<file path="src/rtl/uart_sched_pkg.sv">
// Shared types for the UART transfer scheduler.
// Contents: FSM state encoding, transmitter grant identifiers, timer width,
// and timer helpers (terminal-count value and saturating increment).
package uart_sched_pkg;

    localparam int unsigned TMR_W = 16;

    typedef logic [TMR_W-1:0] tmr_t;

    typedef enum logic [2:0] {
        StIdle    = 3'd0,
        StRdPulse = 3'd1,
        StRdWait  = 3'd2,
        StTxSetup = 3'd3,
        StTxLock  = 3'd4,
        StTxWait  = 3'd5
    } state_e;

    typedef enum logic {
        GNT_ECHO = 1'b0,
        GNT_HOST = 1'b1
    } gnt_e;

    // Timer value on the last cycle of an N-cycle phase (timers count 0..N-1).
    function automatic tmr_t tmr_last(input int unsigned n);
        return tmr_t'(n - 1);
    endfunction

    function automatic tmr_t tmr_inc(input tmr_t t);
        return (t == '1) ? t : t + tmr_t'(1);
    endfunction

endpackage

</file>
<file path="src/rtl/sched_rr_arb2.sv">
// Two-requester round-robin arbiter for the UART transmitter.
// Ports:
//   clk, rst          clock, asynchronous active-high reset
//   req_echo_i        echo hold register has a byte pending
//   req_host_i        host byte request
//   adv_i             current grant is being taken; advance the pointer
//   gnt_vld_o         at least one requester is pending
//   gnt_o             which requester wins this cycle
module sched_rr_arb2
    import uart_sched_pkg::*;
(
    input  logic clk,
    input  logic rst,
    input  logic req_echo_i,
    input  logic req_host_i,
    input  logic adv_i,
    output logic gnt_vld_o,
    output gnt_e gnt_o
);

    gnt_e ptr_q, ptr_d;

    always_comb begin
        gnt_vld_o = req_echo_i | req_host_i;
        if (req_echo_i && req_host_i) begin
            gnt_o = ptr_q;
        end else if (req_echo_i) begin
            gnt_o = GNT_ECHO;
        end else begin
            gnt_o = GNT_HOST;
        end
    end

    // Pointer moves to the other requester after every grant, contested or not.
    always_comb begin
        ptr_d = ptr_q;
        if (adv_i && gnt_vld_o) begin
            ptr_d = (gnt_o == GNT_ECHO) ? GNT_HOST : GNT_ECHO;
        end
    end

    always_ff @(posedge clk or posedge rst) begin
        if (rst) begin
            ptr_q <= GNT_ECHO;
        end else begin
            ptr_q <= ptr_d;
        end
    end

endmodule

</file>
<file path="src/rtl/uart_xfer_sched.sv">
// Sequencing controller for the UART core: drains RX bytes with the RDEN
// strobe, loads TX bytes through TDR/LOCK_TDR, and arbitrates the transmitter
// between the RX echo path and a host requester.
// Ports:
//   CLK, RST                 clock, asynchronous active-high reset
//   ECHO_EN                  queue received bytes for retransmission
//   RX_SR, RD_CNT, RDR       core receive status, unread count, data
//   TC                       core transmit complete
//   RDEN, LOCK_TDR, TDR      core read strobe, TDR latch strobe, TX data
//   HOST_VLD/DATA/RDY        host byte request handshake
//   RX_VLD, RX_DATA          received byte output (one-cycle pulse)
//   BUSY, ERR                FSM not idle, sticky TC timeout
module uart_xfer_sched
    import uart_sched_pkg::*;
#(
    parameter int unsigned RD_PULSE_CYC = 4,
    parameter int unsigned RD_LAT_CYC   = 4,
    parameter int unsigned SETUP_CYC    = 2,
    parameter int unsigned LOCK_CYC     = 4,
    parameter int unsigned TC_GUARD_CYC = 8,
    parameter int unsigned TC_TIMEOUT   = 65535
) (
    input  logic       CLK,
    input  logic       RST,
    input  logic       ECHO_EN,
    input  logic       RX_SR,
    input  logic [3:0] RD_CNT,
    input  logic [7:0] RDR,
    input  logic       TC,
    output logic       RDEN,
    output logic       LOCK_TDR,
    output logic [7:0] TDR,
    input  logic       HOST_VLD,
    input  logic [7:0] HOST_DATA,
    output logic       HOST_RDY,
    output logic       RX_VLD,
    output logic [7:0] RX_DATA,
    output logic       BUSY,
    output logic       ERR
);

    state_e     state_q, state_d;
    tmr_t       tmr_q, tmr_d;
    logic       guard_done_q, guard_done_d;
    logic       hold_vld_q, hold_vld_d;
    logic [7:0] hold_data_q, hold_data_d;
    logic       rden_q, rden_d;
    logic       lock_q, lock_d;
    logic [7:0] tdr_q, tdr_d;
    logic       host_rdy_q, host_rdy_d;
    logic       rx_vld_q, rx_vld_d;
    logic [7:0] rx_data_q, rx_data_d;
    logic       busy_q, busy_d;
    logic       err_q, err_d;

    logic hold_eff;
    logic arb_adv;
    logic gnt_vld;
    gnt_e gnt;

    // A held byte with echo disabled is discarded this cycle, so it neither
    // blocks reads nor competes for the transmitter.
    assign hold_eff = hold_vld_q & ECHO_EN;

    sched_rr_arb2 u_arb (
        .clk        (CLK),
        .rst        (RST),
        .req_echo_i (hold_eff),
        .req_host_i (HOST_VLD),
        .adv_i      (arb_adv),
        .gnt_vld_o  (gnt_vld),
        .gnt_o      (gnt)
    );

    always_comb begin
        state_d      = state_q;
        tmr_d        = tmr_inc(tmr_q);
        guard_done_d = guard_done_q;
        hold_vld_d   = hold_vld_q;
        hold_data_d  = hold_data_q;
        rden_d       = 1'b0;
        lock_d       = 1'b0;
        tdr_d        = tdr_q;
        host_rdy_d   = 1'b0;
        rx_vld_d     = 1'b0;
        rx_data_d    = rx_data_q;
        err_d        = err_q;
        arb_adv      = 1'b0;

        unique case (state_q)
            StIdle: begin
                tmr_d = '0;
                if (!ECHO_EN && hold_vld_q) begin
                    hold_vld_d = 1'b0;
                end
                if (RX_SR && (RD_CNT != 4'd0) && !hold_eff) begin
                    state_d = StRdPulse;
                    rden_d  = 1'b1;
                end else if (gnt_vld) begin
                    arb_adv = 1'b1;
                    state_d = StTxSetup;
                    if (gnt == GNT_HOST) begin
                        tdr_d      = HOST_DATA;
                        host_rdy_d = 1'b1;
                    end else begin
                        tdr_d      = hold_data_q;
                        hold_vld_d = 1'b0;
                    end
                end
            end
            StRdPulse: begin
                if (tmr_q == tmr_last(RD_PULSE_CYC)) begin
                    state_d = StRdWait;
                    tmr_d   = '0;
                end else begin
                    rden_d = 1'b1;
                end
            end
            StRdWait: begin
                if (tmr_q == tmr_last(RD_LAT_CYC)) begin
                    rx_data_d = RDR;
                    rx_vld_d  = 1'b1;
                    if (ECHO_EN) begin
                        hold_vld_d  = 1'b1;
                        hold_data_d = RDR;
                    end
                    state_d = StIdle;
                end
            end
            StTxSetup: begin
                if (tmr_q == tmr_last(SETUP_CYC)) begin
                    state_d = StTxLock;
                    tmr_d   = '0;
                    lock_d  = 1'b1;
                end
            end
            StTxLock: begin
                if (tmr_q == tmr_last(LOCK_CYC)) begin
                    state_d      = StTxWait;
                    tmr_d        = '0;
                    guard_done_d = 1'b0;
                end else begin
                    lock_d = 1'b1;
                end
            end
            StTxWait: begin
                // Guard phase ignores TC; the timeout timer restarts after it.
                if (!guard_done_q) begin
                    if (tmr_q == tmr_last(TC_GUARD_CYC)) begin
                        guard_done_d = 1'b1;
                        tmr_d        = '0;
                    end
                end else if (TC) begin
                    state_d = StIdle;
                end else if (tmr_q == tmr_last(TC_TIMEOUT)) begin
                    err_d   = 1'b1;
                    state_d = StIdle;
                end
            end
            default: begin
                state_d = StIdle;
            end
        endcase

        busy_d = (state_d != StIdle);
    end

    always_ff @(posedge CLK or posedge RST) begin
        if (RST) begin
            state_q      <= StIdle;
            tmr_q        <= '0;
            guard_done_q <= 1'b0;
            hold_vld_q   <= 1'b0;
            hold_data_q  <= '0;
            rden_q       <= 1'b0;
            lock_q       <= 1'b0;
            tdr_q        <= '0;
            host_rdy_q   <= 1'b0;
            rx_vld_q     <= 1'b0;
            rx_data_q    <= '0;
            busy_q       <= 1'b0;
            err_q        <= 1'b0;
        end else begin
            state_q      <= state_d;
            tmr_q        <= tmr_d;
            guard_done_q <= guard_done_d;
            hold_vld_q   <= hold_vld_d;
            hold_data_q  <= hold_data_d;
            rden_q       <= rden_d;
            lock_q       <= lock_d;
            tdr_q        <= tdr_d;
            host_rdy_q   <= host_rdy_d;
            rx_vld_q     <= rx_vld_d;
            rx_data_q    <= rx_data_d;
            busy_q       <= busy_d;
            err_q        <= err_d;
        end
    end

    assign RDEN     = rden_q;
    assign LOCK_TDR = lock_q;
    assign TDR      = tdr_q;
    assign HOST_RDY = host_rdy_q;
    assign RX_VLD   = rx_vld_q;
    assign RX_DATA  = rx_data_q;
    assign BUSY     = busy_q;
    assign ERR      = err_q;

endmodule

</file>
<file path="config.mk">
export PLATFORM = ihp-sg13g2
export DESIGN_NAME = uart_xfer_sched
export DESIGN_NICKNAME = d
export VERILOG_FILES = /design/src/rtl/uart_sched_pkg.sv /design/src/rtl/sched_rr_arb2.sv /design/src/rtl/uart_xfer_sched.sv
export SDC_FILE = /design/constraint.sdc
export NUM_CORES = 1
export LEC_CHECK = 0
export BUFFER_PORTS_ARGS = -buffer_cell sg13g2_buf_2
export CELL_PAD_IN_SITES_DETAIL_PLACEMENT = 1
export CELL_PAD_IN_SITES_GLOBAL_PLACEMENT = 1
export CORE_ASPECT_RATIO = 1.4
export CORE_UTILIZATION = 42
export CTS_BUF_LIST = sg13g2_buf_4
export DETAILED_ROUTE_END_ITERATION = 12
export PLACE_DENSITY = 0.8
export SLEW_MARGIN = 20
export SYNTH_ARGS = -nofsm -noshare
export SYNTH_HDL_FRONTEND = slang
export SYNTH_SLANG_ARGS = --single-unit
</file>
<file path="constraint.sdc">
create_clock -name CLK -period 1.3 [get_ports CLK]
set_input_delay 0.065 -clock CLK [delete_from_list [all_inputs] [get_ports CLK]]
set_output_delay 0.065 -clock CLK [all_outputs]
set_load 0.1 [all_outputs]
</file>
==> results of run 1 <==
-- critical path: cells and delay by family, from the launching register on --
| kind | cells | cell delay, ps |
|---|---|---|
| and+or+nand+nor | 4 | 600 |
| DFF | 1 | 240 |
| AOI/OAI and AO/OA | 1 | 130 |
| buffers and inverters | 1 | 130 |
-- registers in the layout, summed over array words and instances (netlist names) --
name	cells
state_q	3
TDR	8
RX_VLD	1
hold_vld_q	1
ERR	1
HOST_RDY	1
RX_DATA	8
RDEN	1
tmr_q	16
hold_data_q	8
LOCK_TDR	1
BUSY	1
guard_done_q	1
u_arb.ptr_q	1
-- kinds of logic (layout without fill, tap and decap cells) --
kind of cell / count (synthesis) / in the layout / share of synthesized area, %
buffers and inverters: 20 / 114 / 3.475
AND/OR/NAND/NOR: 103 / 103 / 21.27
XOR/XNOR: 5 / 5 / 1.544
multiplexers: 33 / 33 / 12.74
AO/OA/AOI/OAI: 31 / 31 / 6.753
flip-flops: 52 / 52 / 54.21
-- report_power, final --
group	total, uW	internal [uW]	switching, uW
sequential	3160	2920	232
clock	622	265	357
combinational	2430	772	1650
total	6200	3960	2240
-- cell type report --
cell class	instances	area, um^2	share of cell area (%)
flip-flops and latches	52	2562	46.01
clock buffers	9	130.6	2.346
repair buffers	90	774.7	13.91
clock inverters	4	21.77	0.3910
multi-input cells	172	2019	36.27
inverters	11	59.88	1.075
-- metal layers --
layer	vias up	track usage (%)	share of wire (%)
Metal5	-	0	0
Metal4	0	0.09372	4.2
Metal3	43	9.371	38
Metal2	1007	20.45	58
Metal1	1106	-	-
-- repair_timing --
item / 4_1_cts / 5_1_grt
setup buffers: 0 / 3
hold buffers: 0 / 1
endpoints found under the setup margin: 1 / 31
endpoints found under the hold margin: 0 / 1
pin swaps: 0 / 7
resized for setup: 1 / 16
-- worst min path at each step --
stage | start | endpoint | slack (ps) | cells after the start
after CTS | RDR[1] | RX_DATA[1] | 20 | 2
after global placement | RDR[3] | RX_DATA[3] | 270 | 2
final | RDR[1] | RX_DATA[1] | 30 | 2
after floorplan | RDR[0] | hold_data_q[0] | 200 | 1
after global routing | RDR[1] | RX_DATA[1] | 6 | 2
after detailed placement | RDR[1] | RX_DATA[1] | 270 | 2
-- synthesized netlist by cell type, types with 5 or more instances --
cell type  number
nor2_1         14
nor4_1          5
mux2_1         33
inv_1          11
nor3_1         11
buf_1           5
a21oi_1        15
nand2b_1        5
o21ai_1         5
nand2_1        13
a22oi_1         5
nand3_1        13
and2_1          9
or2_1           6
dfrbpq_1       52
-- cell usage in the layout, fill, tap and decap left out, drive strengths merged, types with 9 or more instances in the layout --
| master | netlist | final |
|---|---|---|
| mux2 | 33 | 33 |
| dfrbpq | 52 | 52 |
| nor3 | 13 | 13 |
| nand3 | 13 | 13 |
| buf | 9 | 98 |
| nor2 | 14 | 14 |
| inv | 11 | 15 |
| nand2 | 13 | 13 |
| a21oi | 15 | 15 |
| and2 | 9 | 9 |
-- stage by stage --
stage          setup WS, ps  util (%)  TNS [ps]  cell area [um^2]
4_1_cts               3.286     50.95         0              5472
5_1_grt              0.1870     51.84         0              5568
3_5_place_dp         -3.281     49.43    -3.281              5309
3_3_place_gp          36.85     49.43         0              5309
2_1_floorplan         47.90         -         0              4699
6_report              43.82     51.84         0              5568
==> results.py, run 1 <==
metrics = {
    "setup_path": {
        "cp_max_fo": 6,
        "cp-endpoint": "tmr_q[2]",
        "cp-startpoint": "tmr_q[1]",
        "r2r_start": "tmr_q[1]",
        "required_ps": 1370,
        "r2r_slack_ps": 40,
        "cp_slowest_stage_delay_ps": 240,
        "cp-end-kind": "flip-flop",
        "cp-start-kind": "flip-flop",
        "critPathKind": "flip-flop to flip-flop",
        "arrival_ps": 1330,
        "crit_chain": "and3_2 -> nand4_1 -> buf_2 -> or4_1 -> and3_1 -> a221oi_1",
        "slowest_stage": "dfrbpq_1",
        "r2r-end": "tmr_q[2]",
        "r2r_cells": 6,
    },
    "global_routing": {
        "grt_max_degree": 9,
        "grt.overflow.total": 0,
        "grt_pass1_vias": 2266,
        "grt_usage_pct": 7.123,
        "antenna_found_initial": 0,
        "grt_pass1_wl_um": 15800,
    },
    "floorplanning": {
        "tapCellCount": 0,
        "io_pins": 48,
        "die_w_um": 124.4,
        "start_util_pct": 43.75,
        "die_h_um": 160.2,
        "coreArea_um2": 10740,
        "row_count": 32,
        "dieArea_um2": 19920,
    },
    "status": {
        "status": "finished clean",
    },
    "clocking": {
        "clkTransAtPathRegs_ps": 50,
        "clockBufferDepth": 2,
        "cts-buffers-inserted": 9,
        "clock_latency_ps": 230,
        "cts.sinks": 52,
        "h-tree-depth": 3,
        "cts-root-buf": "buf_4",
        "cts_tree": "built",
    },
    "synth": {
        "syn_nets": 270,
        "synth_area_um2": 4699,
        "ys_seq_area_share_pct": 54.21,
        "yosysTopAreaCellShare_pct": 54.21,
        "netlist_instances": 244,
        "ys_ff_latch": 52,
        "synth.area.top_cells": "dfrbpq_1 54%, mux2_1 13%, a21oi_1 2.9%, nand3_1 2.5%, nor2_1 2.2%",
        "synth_largest_area_cell": "dfrbpq_1",
        "synth_cell_types": 31,
        "synth-main-ff-cell": "dfrbpq_1",
        "yosysWarningCount": 1,
        "syn_area_per_cell_um2": 19.26,
    },
    "sta": {
        "clock_skew_ps": 7.022,
        "period_needed_ps": 1256,
        "timing.fmax_mhz": 796.1,
        "setup_viol": 0,
        "rsz0062_at_grt": "false",
        "worstMarginPinSlew_ps": 270.5,
        "max-slew-margin-rel_pct": 89.21,
        "drv_fanout": 0,
        "final_max_slew_viol_count": 0,
        "fin_crit_sh_pct": 96.63,
        "hold-worst-slack_ps": 30.16,
        "hold_viol": 0,
    },
    "detailed_routing": {
        "avgRoutedWirePerCell_um": 29.58,
        "viasPerCell": 6.379,
        "wl_metal4_um": 422,
        "wl_um": 9999,
        "metal2_length_um": 5788,
        "route.detailed.drc": 0,
        "drtAntennaViolNets": 0,
        "wl_metal3_um": 3787,
        "dr.pass1.iters": 4,
        "drtIter0Drc": 161,
        "num_vias": 2156,
    },
    "place": {
        "gp_congestion": 0.4883,
        "dp.final_hpwl_um": 7960,
        "place.port_buffers": 47,
        "placed_cells": 321,
    },
    "power": {
        "power_leakage_uw": 0.3185,
        "power_density_nw_per_um2": 1114,
        "p_total_uw": 6205,
        "peakVddDrop_mv": 5.521,
    },
    "cells_and_area": {
        "nets": 362,
        "area_growth_syn_to_layout_pct": 18.49,
        "fin_cells": 338,
        "antenna_cells": 0,
        "drive_above_1_share_pct": 23.37,
        "nFillCells": 723,
    },
    "run": {
        "cap_violations": 0,
    },
    "worst_hold_path": {
        "hp-class": "input port to flip-flop",
    },
}
Note: power is estimated with default switching activity, not from simulation.
==> run 2: changes to the inputs <==
- CORE_MARGIN: default -> 20
- SKIP_CTS_REPAIR_TIMING: default -> 1
- SYNTH_HIERARCHICAL: default -> 1
==> results.py, run 2 <==
metrics = {
    "status": {
        "status": "finished clean",
    },
    "power": {
        "p_total_uw": 5916,
        "power_density_nw_per_um2": 1056,
        "power_leakage_uw": 0.3135,
        "peakVddDrop_mv": 5.811,
    },
    "cells_and_area": {
        "area_growth_syn_to_layout_pct": 20.11,
        "nets": 381,
        "top_register": "tmr_q",
        "fin_cells": 357,
        "drive_above_1_share_pct": 27.17,
        "final_common_cell": "buf_2",
        "largest_reg_flops": 16,
        "layout_common_cells": "58 x buf_2, 52 x dfrbpq_1, 36 x buf_1",
        "antenna_cells": 0,
    },
    "detailed_routing": {
        "drtIter0Drc": 134,
        "wl_um": 10070,
        "route.detailed.drc": 0,
        "drtAntennaViolNets": 0,
        "avgRoutedWirePerCell_um": 28.21,
        "num_vias": 2216,
        "metal2_length_um": 6017,
        "dr.pass1.iters": 4,
        "wl_metal4_um": 170,
        "viasPerCell": 6.207,
        "wl_metal3_um": 3884,
    },
    "floorplanning": {
        "dieArea_um2": 21260,
        "coreArea_um2": 10740,
        "die_h_um": 164.7,
        "io_pins": 48,
        "start_util_pct": 43.43,
        "tapCellCount": 0,
        "row_count": 32,
        "die_w_um": 129.1,
    },
    "sta": {
        "fin_crit_sh_pct": 99.56,
        "timing.fmax_mhz": 772.6,
        "worst_slack_ps": 5.666,
        "final_max_slew_viol_count": 0,
        "max-slew-margin-rel_pct": 90.42,
        "hold_viol": 0,
        "drv_fanout": 0,
        "rsz0062_at_grt": "true",
        "period_needed_ps": 1294,
        "hold-worst-slack_ps": 30.28,
        "setup_viol": 0,
        "worstMarginPinSlew_ps": 240.3,
        "clock_skew_ps": 3.801,
    },
    "setup_path": {
        "cp_max_fo": 4,
        "arrival_ps": 1430,
        "required_ps": 1430,
        "critPathKind": "flip-flop to flip-flop",
        "cp-start-kind": "flip-flop",
        "cp-end-kind": "flip-flop",
    },
    "synth": {
        "ys_ff_latch": 52,
        "synth_area_um2": 4665,
        "netlist_instances": 254,
        "yosysWarningCount": 4,
        "yosysTopAreaCellShare_pct": 54.61,
        "synth.area.top_cells": "dfrbpq_1 55%, mux2_2 7.3%, a21oi_1 6.2%, nor2_1 3.4%, and2_1 3.1%",
        "ys_seq_area_share_pct": 54.61,
        "synth_cell_types": 33,
        "syn_area_per_cell_um2": 18.37,
        "synth_most_common_cell": "dfrbpq_1",
        "syn_nets": 280,
        "synth_commonest_cells": "52 x dfrbpq_1, 32 x a21oi_1, 22 x nor2_1",
        "synth-main-ff-cell": "dfrbpq_1",
        "synth_largest_area_cell": "dfrbpq_1",
    },
    "clocking": {
        "clkTransAtPathRegs_ps": 50,
        "cts-buffers-inserted": 9,
        "cts.sinks": 52,
        "clock_latency_ps": 240,
        "clockBufferDepth": 2,
        "cts_tree": "built",
        "h-tree-depth": 3,
        "cts-root-buf": "buf_4",
    },
    "place": {
        "dp.final_hpwl_um": 8033,
        "place.port_buffers": 47,
        "placed_cells": 338,
        "gp_congestion": 0.4531,
        "dp_slack_ps": -0.8760,
    },
    "worst_hold_path": {
        "hp-class": "input port to flip-flop",
    },
    "run": {
        "cap_violations": 0,
    },
    "global_routing": {
        "antenna_found_initial": 0,
        "grt_pass1_vias": 2273,
        "grt_usage_pct": 6.623,
        "grt_pass1_wl_um": 15130,
        "grt_max_degree": 9,
        "grt.overflow.total": 0,
    },
}
## run 2: cell type report
class / instances / area [um^2]
repair buffers: 96 / 827.4
flip-flops and latches: 52 / 2547
multi-input cells: 183 / 2005
inverters: 13 / 70.76
fillers: 738 / 5138
clock buffers: 9 / 130.6
clock inverters: 4 / 21.77
## run 2: kinds of logic (layout without fill, tap and decap cells)
group / after synthesis / count (layout) / synth area share [%]
buffers and inverters: 19 / 122 / 2.995
multiplexers: 18 / 18 / 7.663
AO/OA/AOI/OAI: 47 / 47 / 9.722
flip-flops: 52 / 52 / 54.61
AND/OR/NAND/NOR: 112 / 112 / 23.14
XOR/XNOR: 6 / 6 / 1.867
## run 2: report_power, final
group / switching, uW / total, uW / internal (uW)
clock: 349 / 614 / 265
combinational: 1630 / 2290 / 660
sequential: 200 / 3010 / 2810
total: 2180 / 5920 / 3730
## run 2: critical path, stage by stage (launching register included)
cell and delay [ps]:
dfrbpq_1 240, nand4_1 220, buf_1 130, nor4_2 170, and3_1 180, mux2_1 160
and2_1 80
## run 2: final timing paths
| path | depth (start not counted) | endpoint | start | slack [ps] |
|---|---|---|---|---|
| worst min-delay path | 3 | hold_vld_q | ECHO_EN | 30 |
| worst max-delay path | 6 | tmr_q[14] | tmr_q[5] | 6 |
| min in group asynchronous | 3 | u_arb/ptr_q | RST | 420 |
| worst max register to register | 6 | tmr_q[14] | tmr_q[5] | 6 |
| worst min register to register | 2 | TDR[5] | TDR[5] | 310 |
| max in group asynchronous | 5 | RX_DATA[5] | RST | 400 |
## run 2: metal layers
metal / part of all wire (%) / global-route usage [%] / up-vias
Metal1: - / - / 1144
Metal2: 60 / 18.94 / 1034
Metal3: 39 / 8.717 / 38
Metal4: 1.7 / 0 / 0
Metal5: 0 / 0 / -
## run 2: metrics by stage
step | instance area, um^2 | util [%] | TNS (ps)
floorplan | 4665 | - | 0
detailed placement | 5362 | 49.92 | -0.8760
global placement | 5362 | 49.92 | 0
finish | 5603 | 52.16 | 0
CTS | 5514 | 51.33 | -16.78
global route | 5603 | 52.16 | -335.2
==> run 3: changes to the inputs <==
- ABC_AREA: default -> 1
- CORE_UTILIZATION: 42 -> 41
- PLACE_DENSITY: 0.8 -> 0.81
==> results.py, run 3 <==
metrics = {
    "global_routing": {
        "grt_pass1_wl_um": 14490,
        "grt.overflow.total": 0,
        "antenna_found_initial": 0,
        "grt_usage_pct": 6.267,
        "grt_pass1_vias": 2289,
        "grt_max_degree": 9,
    },
    "synth": {
        "synth_most_common_cell": "nand2_1",
        "synth_largest_area_cell": "dfrbpq_1",
        "synth.area.top_cells": "dfrbpq_1 55%, nand2_1 8.4%, o21ai_1 5.9%, inv_1 4.5%, nor2_1 3.9%",
        "yosysWarningCount": 4,
        "synth_area_um2": 4607,
        "syn_area_per_cell_um2": 15.83,
        "synth-main-ff-cell": "dfrbpq_1",
        "synth_commonest_cells": "53 x nand2_1, 52 x dfrbpq_1, 38 x inv_1",
        "netlist_instances": 291,
        "synth_cell_types": 24,
        "syn_nets": 317,
        "yosysTopAreaCellShare_pct": 55.30,
        "ys_ff_latch": 52,
        "ys_seq_area_share_pct": 55.30,
    },
    "clocking": {
        "cts-buffers-inserted": 9,
        "cts.sinks": 52,
        "h-tree-depth": 3,
        "clockBufferDepth": 2,
        "cts-root-buf": "buf_4",
        "clkTransAtPathRegs_ps": 50,
        "cts_tree": "built",
        "clock_latency_ps": 230,
    },
    "detailed_routing": {
        "viasPerCell": 5.703,
        "drtAntennaViolNets": 0,
        "route.detailed.drc": 0,
        "num_vias": 2173,
        "dr.pass1.iters": 4,
        "drtIter0Drc": 96,
        "avgRoutedWirePerCell_um": 23.88,
        "wl_um": 9098,
    },
    "sta": {
        "hold_viol": 0,
        "period_needed_ps": 1210,
        "setup_viol": 0,
        "max-slew-margin-rel_pct": 88.09,
        "drv_fanout": 0,
        "worstMarginPinSlew_ps": 298.6,
        "fin_crit_sh_pct": 93.11,
        "rsz0062_at_grt": "true",
        "setup_tns_ps": 0,
        "clock_skew_ps": 6.296,
        "timing.fmax_mhz": 826.1,
        "final_max_slew_viol_count": 0,
        "hold-worst-slack_ps": 25.31,
    },
    "place": {
        "placed_area_um2": 5245,
        "place.port_buffers": 47,
        "gp_congestion": 0.5326,
        "dp.final_hpwl_um": 7496,
    },
    "setup_path": {
        "r2r_cells": 7,
        "timing.critical_path.mode_cell": "buf_2",
        "cp-start-kind": "flip-flop",
        "cp-end-kind": "flip-flop",
        "required_ps": 1420,
        "crit_buf_inv": 2,
        "cp_top_family": "simple AND/OR/NAND/NOR gates",
        "cp_slowest_stage_delay_ps": 240,
        "cp_max_fo": 5,
        "critPathKind": "flip-flop to flip-flop",
        "worst-path-stages": 7,
        "crit_chain": "nand2_1 -> nor2_1 -> nand3_1 -> nor2_2 -> buf_2 -> buf_2 -> mux2_1",
        "arrival_ps": 1330,
        "slowest_stage": "dfrbpq_1",
    },
    "status": {
        "status": "finished clean",
    },
    "floorplanning": {
        "coreArea_um2": 10800,
        "row_count": 32,
        "io_pins": 48,
        "tapCellCount": 0,
        "start_util_pct": 42.66,
        "die_h_um": 165.4,
        "die_w_um": 129.6,
        "dieArea_um2": 21440,
    },
    "cells_and_area": {
        "layout_common_cells": "53 x buf_2, 52 x dfrbpq_1, 52 x nand2_1",
        "final_common_cell": "buf_2",
        "final_area_um2": 5474,
        "utilization_pct": 50.69,
        "antenna_cells": 0,
        "drive_above_1_share_pct": 22.31,
        "nets": 405,
        "largest_reg_flops": 16,
        "area_growth_syn_to_layout_pct": 18.83,
        "top_register": "tmr_q",
    },
    "power": {
        "power_leakage_uw": 0.3178,
        "peakVddDrop_mv": 8.208,
        "p_total_uw": 5837,
        "power_density_nw_per_um2": 1066,
    },
    "run": {
        "cap_violations": 0,
    },
    "worst_hold_path": {
        "hp-class": "input port to async pin",
    },
}
==> run 3: changes by cell type in the layout (fill, tap and decap cells not counted), moves of 7 or more <==
cell      before  now
and2_1        16    1
o21ai_1        8   30
a21oi_1       31   16
nand2b_1       3   10
buf_1         36   21
mux2_2        17    0
mux2_1         1    8
inv_1         17   42
nand2_1       16   52
nor2_2         0    8
==> run 3: path summary, 6_finish.rpt <==
kind / from / to / slack, ps
max in group asynchronous: RST / tmr_q[8] / 750
worst max-delay path: tmr_q[1] / RX_DATA[1] / 90
worst min register to register: hold_data_q[0] / hold_data_q[0] / 290
min in group CLK: RDR[0] / hold_data_q[0] / 30
worst min-delay path: RST / u_arb/ptr_q / 30
worst max register to register: tmr_q[1] / RX_DATA[1] / 90
==> run 3: power by group <==
group / internal, uW / total (uW) / switching [uW]
registers: 2850 / 3020 / 175
clock network: 264 / 599 / 334
logic: 589 / 2220 / 1630
total: 3700 / 5840 / 2140
==> run 3: final cells by class <==
| class | count | area, um^2 |
|---|---|---|
| clock buffer | 9 | 130.6 |
| clock inverter | 4 | 21.77 |
| fill | 775 | 5325 |
| inverter | 41 | 239.5 |
| multi-input combinational | 195 | 1809 |
| sequential | 52 | 2547 |
| timing repair buffer | 80 | 725.8 |
==> run 3: cell families (layout without fill, tap and decap cells) <==
family	Yosys count	in the layout	synth area share, %
AND/OR/NAND/NOR	127	127	22.81
flip-flops	52	52	55.30
XOR/XNOR	8	8	2.521
multiplexers	8	8	3.151
buffers and inverters	44	134	5.672
AO/OA/AOI/OAI	52	52	10.55
==> run 3: through the flow <==
step / setup slack (ps) / instances
2_1_floorplan: 104.0 / 291
3_5_place_dp: 71.89 / 364
4_1_cts: 53.23 / 377
5_1_grt: -25.24 / 381
3_3_place_gp: 132.6 / 364
6_report: 89.53 / 381
==> run 3: routing by layer <==
metal / track usage (%) / routed length, um / vias up
Metal1: - / - / 1159
Metal2: 16.91 / 5332 / 980
Metal3: 9.046 / 3593 / 34
Metal4: 0.04455 / 171 / 0
Metal5: 0 / 0 / -
